==> src/rtl/hms_display_scanner.sv <==
// Scans a 24-hour binary time (HH MM SS) onto a multiplexed common-anode
// 6-digit 7-segment display, snapshotting the time once per scan frame.
module hms_display_scanner #(
    parameter int SCAN_DIV = 1000
) (
    input  logic       clk,
    input  logic       reset,
    input  logic [5:0] seconds,
    input  logic [5:0] minutes,
    input  logic [4:0] hours,
    input  logic       blank,
    output logic [6:0] seg,
    output logic       dp,
    output logic [5:0] an,
    output logic       frame_start
);
    localparam int PW = (SCAN_DIV > 2) ? $clog2(SCAN_DIV) : 1;

    logic [PW-1:0] p_reg;
    logic [2:0]    idx_reg;
    logic          primed_reg;
    logic          fresh_reg;
    logic [4:0]    sh_reg;
    logic [5:0]    sm_reg;
    logic [5:0]    ss_reg;
    logic [6:0]    seg_reg;
    logic          dp_reg;
    logic [5:0]    an_reg;
    logic          frame_start_reg;

    logic          tick;
    logic          load;
    logic [6:0]    seg_next;
    logic          dp_next;
    logic [5:0]    an_next;
    logic [3:0]    digit;
    logic          dash;

    logic [2:0][5:0] fld;
    logic [2:0][3:0] tens;
    logic [2:0][3:0] units;
    logic [2:0]      err;

    assign tick = (p_reg == PW'(SCAN_DIV - 1));
    assign load = !primed_reg || (tick && idx_reg == 3'd5);

    assign fld[0] = {1'b0, sh_reg};
    assign fld[1] = sm_reg;
    assign fld[2] = ss_reg;

    // Field 0 is hours (limit 23); fields 1 and 2 are minutes and seconds.
    for (genvar gi = 0; gi < 3; gi++) begin : g_field
        localparam logic [5:0] LIMIT = (gi == 0) ? 6'd23 : 6'd59;
        assign err[gi]   = (fld[gi] > LIMIT);
        assign tens[gi]  = 4'(fld[gi] / 6'd10);
        assign units[gi] = 4'(fld[gi] % 6'd10);
    end

    always_comb begin
        digit = 4'd0;
        dash  = 1'b0;
        case (idx_reg)
            3'd0: begin digit = tens[0];  dash = err[0]; end
            3'd1: begin digit = units[0]; dash = err[0]; end
            3'd2: begin digit = tens[1];  dash = err[1]; end
            3'd3: begin digit = units[1]; dash = err[1]; end
            3'd4: begin digit = tens[2];  dash = err[2]; end
            3'd5: begin digit = units[2]; dash = err[2]; end
            default: ;
        endcase

        case (digit)
            4'd0:    seg_next = 7'h3F;
            4'd1:    seg_next = 7'h06;
            4'd2:    seg_next = 7'h5B;
            4'd3:    seg_next = 7'h4F;
            4'd4:    seg_next = 7'h66;
            4'd5:    seg_next = 7'h6D;
            4'd6:    seg_next = 7'h7D;
            4'd7:    seg_next = 7'h07;
            4'd8:    seg_next = 7'h7F;
            4'd9:    seg_next = 7'h6F;
            default: seg_next = 7'h00;
        endcase
        if (dash)
            seg_next = 7'h40;

        dp_next = (idx_reg == 3'd1 || idx_reg == 3'd3) && !ss_reg[0] && !err[2];
        an_next = blank ? 6'b111111 : ~(6'b000001 << idx_reg);
    end

    // The prescaler idles until the first snapshot so the first digit 0 gets a full slot.
    always_ff @(posedge clk or posedge reset) begin
        if (reset) begin
            p_reg           <= '0;
            idx_reg         <= 3'd0;
            primed_reg      <= 1'b0;
            fresh_reg       <= 1'b0;
            sh_reg          <= '0;
            sm_reg          <= '0;
            ss_reg          <= '0;
            seg_reg         <= 7'h00;
            dp_reg          <= 1'b0;
            an_reg          <= 6'b111111;
            frame_start_reg <= 1'b0;
        end else begin
            if (primed_reg) begin
                p_reg <= tick ? '0 : p_reg + PW'(1);
                if (tick)
                    idx_reg <= (idx_reg == 3'd5) ? 3'd0 : idx_reg + 3'd1;
                seg_reg         <= seg_next;
                dp_reg          <= dp_next;
                an_reg          <= an_next;
                frame_start_reg <= fresh_reg;
            end
            if (load) begin
                sh_reg     <= hours;
                sm_reg     <= minutes;
                ss_reg     <= seconds;
                primed_reg <= 1'b1;
            end
            fresh_reg <= load;
        end
    end

    assign seg         = seg_reg;
    assign dp          = dp_reg;
    assign an          = an_reg;
    assign frame_start = frame_start_reg;
endmodule

==> config.mk <==
export PLATFORM = asap7
export DESIGN_NAME = hms_display_scanner
export DESIGN_NICKNAME = d
export VERILOG_FILES = /design/src/rtl/hms_display_scanner.sv
export SDC_FILE = /design/constraint.sdc
export NUM_CORES = 1
export LEC_CHECK = 0
export BUFFER_PORTS_ARGS = -buffer_cell BUFx2_ASAP7_75t_R
export CAP_MARGIN = 20
export CORE_MARGIN = 2
export CORE_UTILIZATION = 49
export CORNER = BC
export CTS_BUF_LIST = BUFx16f_ASAP7_75t_R
export CTS_CLUSTER_SIZE = 40
export DETAILED_ROUTE_END_ITERATION = 6
export GPL_TIMING_DRIVEN = 0
export PLACE_DENSITY = 0.7
export SYNTH_ARGS = -nofsm -noshare
export SYNTH_HDL_FRONTEND = slang
export SYNTH_SLANG_ARGS = --single-unit
export TNS_END_PERCENT = 20
==> constraint.sdc <==
# times in ps, capacitances in fF
create_clock -name clk -period 700 [get_ports clk]
set_input_delay 105 -clock clk [delete_from_list [all_inputs] [get_ports clk]]
set_output_delay 105 -clock clk [all_outputs]
set_load 1 [all_outputs]
## Yosys cells after proc, flatten, opt, wreduce, memory -nomap -nowiden

Memories as Yosys holds them, arrays and structs flattened.
Cells that the tools add are included.

| operators by class | value |
|---|---|
| add/sub/neg operators | 2 |
| muxes and demuxes | 6 |
| reductions and logical operators | 13 |
| div/mod/pow operators | 6 |
| shift operators | 1 |
| bitwise operators | 1 |
| order comparisons | 3 |
| equal/unequal tests | 6 |

Operators by type and width:

| operator | number |
|---|---|
| case mux 4 bit (6 select lines) | 1 |
| divider 6 x 4 -> 6 bit, second input constant | 2 |
| > comparator 6 bit, second input constant | 2 |
| modulo 6 x 4 -> 6 bit, second input constant | 2 |
| adder 10 x 1 -> 10 bit, second input constant | 1 |
| == test 10 bit, second input constant | 1 |
| two-way mux 10 bit | 1 |
| two-way mux 7 bit | 1 |
| divider 5 x 4 -> 6 bit, second input constant | 1 |
| == test 3 x 2 -> 1 bit, second input constant | 2 |
| == test 3 bit, second input constant | 2 |
| modulo 5 x 4 -> 6 bit, second input constant | 1 |
| two-way mux 6 bit | 1 |
| inverter 6 bit | 1 |
| OR reduction 2 bit | 3 |
| << shifter 1 x 3 -> 6 bit, first input constant | 1 |
| > comparator 5 bit, second input constant | 1 |
| adder 3 x 1 -> 3 bit, second input constant | 1 |
| == test 3 x 1 -> 1 bit, second input constant | 1 |
| logical AND 1 bit | 3 |
| zero test 1 bit | 3 |
| zero test 3 bit | 1 |
| two-way mux 3 bit | 1 |
| case mux 1 bit (3 select lines) | 1 |
| other kinds (2) | 3 |

| word-level totals | value |
|---|---|
| memories | 1 |
| output and inout bits | 15 |
| bits in read-only memories | 112 |
| register bits | 47 |

Memory list:

| name | depth | bits a word | rd ports | clocked after Yosys merged registers in | wr ports | RTL line | RTL |
|---|---|---|---|---|---|---|---|
| (name not given) | 16 | 7 | 1 | 0 | 0 | 72 | `case (digit)` |

## Depth between registers and ports, before layout

Gate-level depths: netlist of run 1.

| logic depth | value |
|---|---|
| depth after elaboration | 4 |
| mapped depth | 13 |

## Least setup slack after synthesis of run 1

OpenSTA, ideal clock, no wires.

| timing | value |
|---|---|
| kind | register to register |
| start point | register idx_reg[2] |
| end point | register seg_reg[1], in the netlist seg[1] |
| data arrival time | 290.0 ps |
| stages on the path, launching flop included | 13 |
| clock period less this slack | 304.8 ps |
| setup slack | 395.2 ps |
| library setup time | 14.8 ps |
| path buffers | 2 |
| cells stage by stage | DFFASRHQNx1 -> INVx1 -> BUFx2 -> AND3x1 -> AOI221x1 -> NAND2x1 -> XNOR2x2 -> AO21x1 -> AO32x1 -> BUFx2 -> XNOR2x2 -> OA21x2 -> AO21x1 |

| between the ends | value |
|---|---|
| longest elaborated chain between the ends | 4 |
| elaborated cells between the ends (all ways) | 13 |
| those cells by class | eq/ne (5); mux (3); reduce/logical (4); memory (1) |

RTL lines:

| element | RTL line | RTL |
|---|---|---|
| from (decl) | 20 | `logic [2:0] idx_reg;` |
| from (signal assigned) | 110 | `idx_reg <= (idx_reg == 3'd5) ? 3'd0 : idx_reg + 3'd1;` |
| == test 3 bit (tied with other cells) | 62 | `case (idx_reg)` |
| case mux 4 bit (6 select lines) / OR reduction 2 bit (equally long branches) | - |  |
| memory read (16 x 7 bit) / case mux 1 bit (3 select lines) (equally long branches) | - |  |
| two-way mux 7 bit * | 85 | `if (dash)` |
| to (signal assigned) | 111 | `seg_reg <= seg_next;` |
| to (decl) | 26 | `logic [6:0] seg_reg;` |

Every way passes the cells marked *; elsewhere a longest branch is shown, timed or not.
A chain may end at the register's enable or synchronous reset.

## Worst setup path in the final report of run 1

Same ends and word-level chain as after synthesis.

==> results.toml, run 1 <==
[critical_path]
critPathBufInv = 3
required_ps = 721
critPathLaunch = "idx_reg[2]"
worst_r2r_startpoint = "idx_reg[2]"
cpLargestDelayFamily = "buffers and inverters"
cp-start-kind = "register"
cp.depth = 12
r2r_slack_ps = 366
r2r-end = "seg[1]"
crit_chain = "INVx1 -> BUFx2 -> AND3x1 -> AOI221x1 -> NAND2x1 -> XNOR2x2 -> AO21x1 -> AO32x1 -> BUFx2 -> XNOR2x2 -> OA21x2 -> AO21x1"
worst-setup-path-type = "register to register"
cp-end-kind = "register"
slowest_stage = "DFFASRHQNx1"
crit_path_end = "seg[1]"
cp_max_fo = 10
crit_arrival_ps = 354
slowest_delay_ps = 61
r2r_cells = 12

[global_routing]
grt_overflow = 0
grt_pass1_wl_mm = 1.461
grt_max_degree = 21
grtUsageTotal_pct = 6.008
grt_pass1_vias = 3031

[logic_synthesis]
synth.most_common_cell = "DFFASRHQNx1"
ys.flop_type = "DFFASRHQNx1"
ys_ff_latch = 47
yosysTopAreaCell = "DFFASRHQNx1"
yosys_warnings = 1
seq_area_frac_synth_pct = 39.91
yosysTopAreaCellShare_pct = 39.91
synth_cell_types = 42
netlist_area_um2 = 44.64
yosys-top-cells-count = "DFFASRHQNx1, AO21x1, INVx1, NAND2x1, NOR2x1"
synth.area.top_cells = "DFFASRHQNx1, AO21x1, NAND2x1"
synthArstFlopShare_pct = 100.0
syn_area_per_cell_um2 = 0.1386
syn_inst = 322

[sta]
slew_headroom_pct = 73.56
worstMarginPinSlew_ps = 84.62
maxSlewViolCount = 0
rsz0062_at_grt = "no"
finalCritPeriodShare_pct = 47.65
tns_ps = 0
setup_viol = 0
layout_min_cycle_time_ps = 333.5
hold_violations = 0
skew_ps = 2.692
max_freq_ghz = 2.998
layout_setup_ws_ps = 366.5

[clock_network]
htree_levels = 2
cts_buffer_depth = 2
postCtsSetupRepairBufs = 0
insertion_delay_ps = 33
root_buffer = "BUFx16f"
cts_buffers = 5
cts_hold_buf = 0
cts_resized = 0
cts.sinks = 47
path_clk_slew_ps = 10
cts_tree = "built"

[die]
start_util_pct = 51.46
die_y_um = 13.55
die_w_um = 13.55
core-area_um2 = 86.75
ios = 35
row_count = 34
die_area_um2 = 183.5

[pwr]
pwr-share-seq_pct = 38.4
pwr-share-comb_pct = 24.1
power.switching_uw = 90.60
p_leak_nw = 28.71
clkPwrFrac_pct = 37.5
netSwitchingFraction_pct = 30.79
ir_drop_mv = 2.339
p_per_area_nw_per_um2 = 5480
p_int_uw = 203.6

[routing]
vias_per_cell = 6.763
drt_wl_total_um = 911
post_drt_wl_per_cell_um = 1.894
dr.pass1.iters = 4
drt_iter0_markers = 69
num_vias = 3253
drc = 0
ant_nets = 0

[outcome]
status = "finished, final reports clean"

[cells_and_area]
largest_reg_flops = 10
antennaDiodeCount = 0
drive_gt1_share_pct = 30.27
fin_nets = 432
postLayoutCoreUtil_pct = 61.90
synthToLayoutAreaGrowth_pct = 20.28

[place]
place.gp.congestion = 0.5810
pre_cts_ws_ps = 369.8
dp_hpwl_um = 700.6
port-buffer-count = 34

[worst_hold_path]
hold_path_depth = 1
hold_class = "register to register"

[job]
maxCapViolCount = 0
-- power groups by stage --
stage	Combinational (mW)	Sequential, mW	Clock [mW]
2_1_floorplan	0.0595	0.112	0
3_3_place_gp	0.0686	0.114	0
3_5_place_dp	0.0708	0.114	0
4_1_cts	0.0711	0.113	0.111
5_1_grt	0.0746	0.114	0.115
6_report	0.0710	0.113	0.110
-- per-layer routing --
layer	routed length (um)	global-route usage [%]	up-vias
M5	26	1.387	0
M7	0	0	-
M6	0	0	0
M4	77	1.682	27
M2	362	14.04	1790
M3	445	12.07	182
M1	-	-	1254
-- layout by cell type, fill, tap and decap left out, drive strengths merged --
master      n
AND2       14
AND3       18
AND4        8
AND5        3
AO21       31
AO211       2
AO22        1
AO221       2
AO222       1
AO31        1
AO32        2
AOI21       6
AOI211      3
AOI221      3
BUF        61
CKINVDC     1
DFFASRHQN  47
INV        34
MAJ         2
NAND2      23
NOR2       21
NOR3        3
OA21       13
OA211       8
OA22        2
OA31        1
OAI21      10
OAI22       2
OR2         7
OR3        16
OR4         6
OR5         4
TIEHI      48
XNOR2       5
XOR2        4
-- area by class of cell --
| cell class | count | area [um^2] |
|---|---|---|
| Buffer | 20 | 1.895 |
| Clock buffer | 5 | 1.604 |
| Clock inverter | 3 | 0.4374 |
| Fill cell | 483 | 33.05 |
| Inverter | 32 | 1.443 |
| Multi-Input combinational cell | 222 | 23.44 |
| Sequential cell | 47 | 17.82 |
| Tap cell | 68 | 1.983 |
| Tie cell | 48 | 2.100 |
| Timing Repair Buffer | 36 | 2.974 |
-- stage by stage --
stage	hold slack, ps	total power [mW]	instance area (um^2)	cells
after floorplan	36.18	0.1719	46.70	369
after global placement	37.44	0.1828	51.16	471
after detailed placement	37.81	0.1849	51.66	473
after CTS	38.03	0.2950	53.70	481
after global routing	38.77	0.3031	53.70	481
final	37.76	0.2942	53.70	481
-- worst min-delay path by stage --
stage | startpoint | end | slack (ps)
2_1_floorplan | seg[4] | seg[4] | 36
3_3_place_gp | seg[0] | seg[0] | 37
3_5_place_dp | seg[0] | seg[0] | 38
4_1_cts | seg[0] | seg[0] | 38
5_1_grt | seg[4] | seg[4] | 39
6_report | seg[4] | seg[4] | 38
-- logic make-up (layout without fill, tap and decap cells) --
kind of cell    count (synthesis)  count (layout)  share of synthesized area, %
buf+inv                        52              96                         7.479
flops                          47              47                         39.91
other cells                     1              48                       0.09798
xor+xnor                        9               9                         3.298
compound gates                 88              88                         23.09
fa+ha+maj                       2               2                        0.5879
simple gates                  123             123                         25.54
Note: power is estimated with default switching activity, not from simulation.
==> inputs of run 2 (changes only) <==
clock period = 330 ps   (was 700 ps; I/O delays follow)
==> run 2 against run 1 <==
Against the previous run:
- global-route usage is essentially flat
- via count is essentially flat
- first-iteration DRC count grew 43%
- sequential power grew 110%
- non-clock buffer count grew 1
- largest cell class unchanged
==> results.toml, run 2 (synthesis results as in run 1) <==
[outcome]
status = "finished, final reports clean"

[cells_and_area]
seqCellArea_um2 = 17.82
largest_reg_flops = 10
postLayoutCoreUtil_pct = 62.00
final_cell_mix = "TIEHIx1, DFFASRHQNx1, BUFx2"
fin_nets = 433
antennaDiodeCount = 0
multi_input_area_um2 = 23.44
synthToLayoutAreaGrowth_pct = 20.48
drive_gt1_share_pct = 30.43
mostFrequentLayoutCell = "TIEHIx1"
num-fill-cells = 484
fin_cells = 482

[routing]
post_drt_wl_per_cell_um = 1.890
drc = 0
route.m3.wl_um = 443
wl_m2_um = 369
drt_wl_total_um = 911
m4_length_um = 67
num_vias = 3251
dr.pass1.iters = 4
ant_nets = 0
drt_iter0_markers = 99
vias_per_cell = 6.745

[critical_path]
cp-end-kind = "register"
cp-start-kind = "register"
r2r_cells = 12
cp_max_fo = 10
required_ps = 349
worst-setup-path-type = "register to register"
crit_arrival_ps = 343

[clock_network]
cts_buffer_depth = 2
cts.sinks = 47
insertion_delay_ps = 33
cts_buffers = 5
cts_resized = 0
htree_levels = 2
root_buffer = "BUFx16f"
cts_tree = "built"
path_clk_slew_ps = 12
cts_hold_buf = 0

[pwr]
finalPower_uw = 623.2
p_per_area_nw_per_um2 = 11590
p_leak_nw = 28.87
ir_drop_mv = 4.950

[global_routing]
grt_max_degree = 21
grt_pass1_vias = 3036
grt_overflow = 0
grt_pass1_wl_mm = 1.462
grtUsageTotal_pct = 6.012

[sta]
tns_ps = 0
layout_min_cycle_time_ps = 323.4
finalCritPeriodShare_pct = 97.99
worstMarginPinSlew_ps = 84.98
hold_violations = 0
rsz0062_at_grt = "no"
maxSlewViolCount = 0
max_freq_ghz = 3.092
holdWs_ps = 28.43
setup_viol = 0
skew_ps = 2.933
slew_headroom_pct = 73.44

[place]
dp_hpwl_um = 700.6
port-buffer-count = 34
dp.cells = 473
place.gp.congestion = 0.5810

[die]
row_count = 34
die_y_um = 13.55
ios = 35
core-area_um2 = 86.75
start_util_pct = 51.46
die_w_um = 13.55
die_area_um2 = 183.5

[worst_hold_path]
hold_class = "primary input to register"
hold_path_depth = 2

[job]
maxCapViolCount = 0
[run 2: changes by cell type in the layout (fill, tap and decap cells not counted), sizes merged]
cell and change:
BUF +1
[run 2: layer usage]
| metal | part of all wire (%) | track usage (%) | vias up |
|---|---|---|---|
| M2 | 41 | 13.99 | 1780 |
| M4 | 7.4 | 1.682 | 29 |
| M7 | 0 | 0 | - |
| M6 | 0 | 0 | 0 |
| M5 | 3.2 | 1.387 | 0 |
| M1 | - | - | 1255 |
| M3 | 49 | 12.13 | 187 |
[run 2: area by class of cell]
class / instances / share of cell area, %
multi-input cells: 222 / 43.59
flip-flops and latches: 47 / 33.13
repair buffers: 37 / 5.693
tie cells: 48 / 3.903
well taps: 68 / 3.687
plain buffers: 20 / 3.524
clock buffers: 5 / 2.982
inverters: 32 / 2.684
clock inverters: 3 / 0.8132
[run 2: worst paths after layout]
kind / startpoint / to / slack (ps)
setup / recovery: idx_reg[2] / seg[1] / 7
setup reg to reg: idx_reg[2] / seg[1] / 7
min in group asynchronous: reset / sh_reg[0] / 33
hold reg to reg: seg[4] / seg[4] / 38
hold / removal: seconds[1] / ss_reg[1] / 28
max in group asynchronous: reset / an[4] / 208
[run 2: what timing repair did]
item                                    4_1_cts  5_1_grt
pin swaps                                     0        1
hold endpoints to repair                      0        0
setup buffers                                 1        0
endpoints found under the setup margin        1        1
[run 2: critical path, stage by stage (launching register included)]
cell	delay, ps
DFFASRHQNx1	53
INVx1	26
BUFx2	29
AND3x1	23
AOI221x1	15
NAND2x1	24
XNOR2x2	28
AO21x1	15
AO32x1	21
BUFx2	22
XNOR2x2	25
OA21x2	16
AO21x1	11
[run 2: where the power goes]
part           switching (mW)  internal [mW]
Sequential             0.0292          0.210
Combinational          0.0714         0.0789
Clock                  0.0906          0.143
[run 2: metrics by stage]
stage,setup WS [ps],instance area (um^2)
final,6.625,53.79
after floorplan,25.22,46.70
after global routing,0.4643,53.79
after detailed placement,-0.1689,51.66
after CTS,9.422,53.79
after global placement,1.819,51.16
==> inputs of run 3 (changes only) <==
CORE_UTILIZATION = 55   (was 49)
PLACE_DENSITY = 0.77   (was 0.7)
==> run 3 against run 2 <==
Against the previous run:
- first-iteration DRC count is 22% lower
- worst hold slack about the same
- clock skew grew 0.73 ps
- design area shrank 0.24%
- fmax is 0.83% higher
- total power fell by 0.43%
- sequential cell count stayed put
- worst setup slack better by 2.7 ps
- largest power group unchanged
- highest routed layer unchanged
==> results.toml, run 3 (synthesis results as in run 1) <==
[routing]
dr.pass1.iters = 4
post_drt_wl_per_cell_um = 1.849
ant_nets = 0
vias_per_cell = 6.849
drt_iter0_markers = 77
num_vias = 3274
drc = 0
drt_wl_total_um = 884

[clock_network]
cts_tree = "built"
cts_hold_buf = 0
htree_levels = 2
cts_buffer_depth = 2
root_buffer = "BUFx16f"
insertion_delay_ps = 33
cts_buffers = 5
cts.sinks = 47
path_clk_slew_ps = 12

[sta]
holdWs_ps = 28.44
finalCritPeriodShare_pct = 97.18
maxSlewViolCount = 0
max_freq_ghz = 3.118
layout_setup_ws_ps = 9.290
worstMarginPinSlew_ps = 114.2
skew_ps = 3.659
setup_viol = 0
slew_headroom_pct = 64.32
rsz0062_at_grt = "no"
tns_ps = 0
hold_violations = 0
layout_min_cycle_time_ps = 320.7

[cells_and_area]
largest_reg_flops = 10
num-fill-cells = 416
drive_gt1_share_pct = 30.68
multi_input_area_um2 = 23.44
synthToLayoutAreaGrowth_pct = 20.18
mostFrequentLayoutCell = "TIEHIx1"
seqCellArea_um2 = 17.82
fin_cells = 478
fin_nets = 433
antennaDiodeCount = 0
final_cell_mix = "TIEHIx1, DFFASRHQNx1, BUFx2"

[critical_path]
critPathLaunch = "idx_reg[0]"
r2r_cells = 12
crit_arrival_ps = 338
crit_path_end = "seg[5]"
cp_max_fo = 10
r2r_slack_ps = 9
worst_r2r_startpoint = "idx_reg[0]"
cp-end-kind = "register"
worst-setup-path-type = "register to register"
required_ps = 347
cp-start-kind = "register"
r2r-end = "seg[5]"

[die]
die_area_um2 = 169.2
core-area_um2 = 76.98
start_util_pct = 57.99
die_y_um = 13.01
row_count = 32
ios = 35
die_w_um = 13.01

[global_routing]
grt_pass1_wl_mm = 1.440
grt_max_degree = 19
grtUsageTotal_pct = 6.431
grt_pass1_vias = 2989
grt_overflow = 0

[place]
port-buffer-count = 34
dp_hpwl_um = 692.8
place.gp.congestion = 0.5760
dp.cells = 469
pre_cts_ws_ps = -2.351

[job]
maxCapViolCount = 0

[pwr]
ir_drop_mv = 3.456
p_per_area_nw_per_um2 = 11570
finalPower_uw = 620.5
p_leak_nw = 28.86

[worst_hold_path]
hold_class = "primary input to register"

[outcome]
status = "finished, final reports clean"
run 3: worst min-delay path by stage:
| stage | from | end | slack [ps] | cells after the start |
|---|---|---|---|---|
| after floorplan | seg[4] | seg[4] | 36 | 1 |
| after global placement | seg[0] | seg[0] | 37 | 1 |
| after detailed placement | seg[4] | seg[4] | 38 | 1 |
| after CTS | minutes[4] | sm_reg[4] | 28 | 2 |
| after global routing | hours[0] | sh_reg[0] | 28 | 2 |
| final | hours[0] | sh_reg[0] | 28 | 2 |
run 3: per-stage QoR:
step / utilization (%) / area (um^2)
2_1_floorplan: - / 46.70
3_5_place_dp: 66.91 / 51.51
6_report: 69.70 / 53.65
5_1_grt: 69.70 / 53.65
4_1_cts: 69.68 / 53.64
3_3_place_gp: 66.31 / 51.04
run 3: repair_timing:
item / CTS / global route
cloned: 0 / 0
gates resized for setup: 0 / 1
setup buffers: 1 / 0
pin swaps: 0 / 2
endpoints found under the setup margin: 1 / 2
run 3: area by class of cell:
cell class                 instances  share of cell area, %
tap                               64                  3.478
clock buffer                       5                  2.989
inverter                          32                  2.717
tie                               48                  3.913
timing repair buffer              37                  5.652
buffer                            20                  3.533
sequential                        47                  33.21
clock inverter                     3                 0.8152
multi-input combinational        222                  43.70
run 3: critical path: stages (launching register included):
cell         delay, ps
DFFASRHQNx1         46
BUFx6f              21
INVx3               14
AND4x1              23
AO221x1             25
NOR2x1              30
AO222x2             39
AND3x1              13
AO221x1             21
BUFx3               21
MAJx2               25
AOI21x1              9
AO21x1              13
run 3: layer usage:
layer	part of all wire [%]	vias to the layer above	global-route usage (%)	wire (um)
M1	-	1255	-	-
M2	38	1814	14.77	332
M3	50	180	13.04	440
M4	9.6	25	1.951	85
M5	2.8	0	1.438	25
M6	0	0	0	0
M7	0	-	0	0
run 3: where the power goes:
part | internal [mW] | switching (mW)
combinational | 0.0789 | 0.0710
clock | 0.143 | 0.0884
sequential | 0.210 | 0.0292
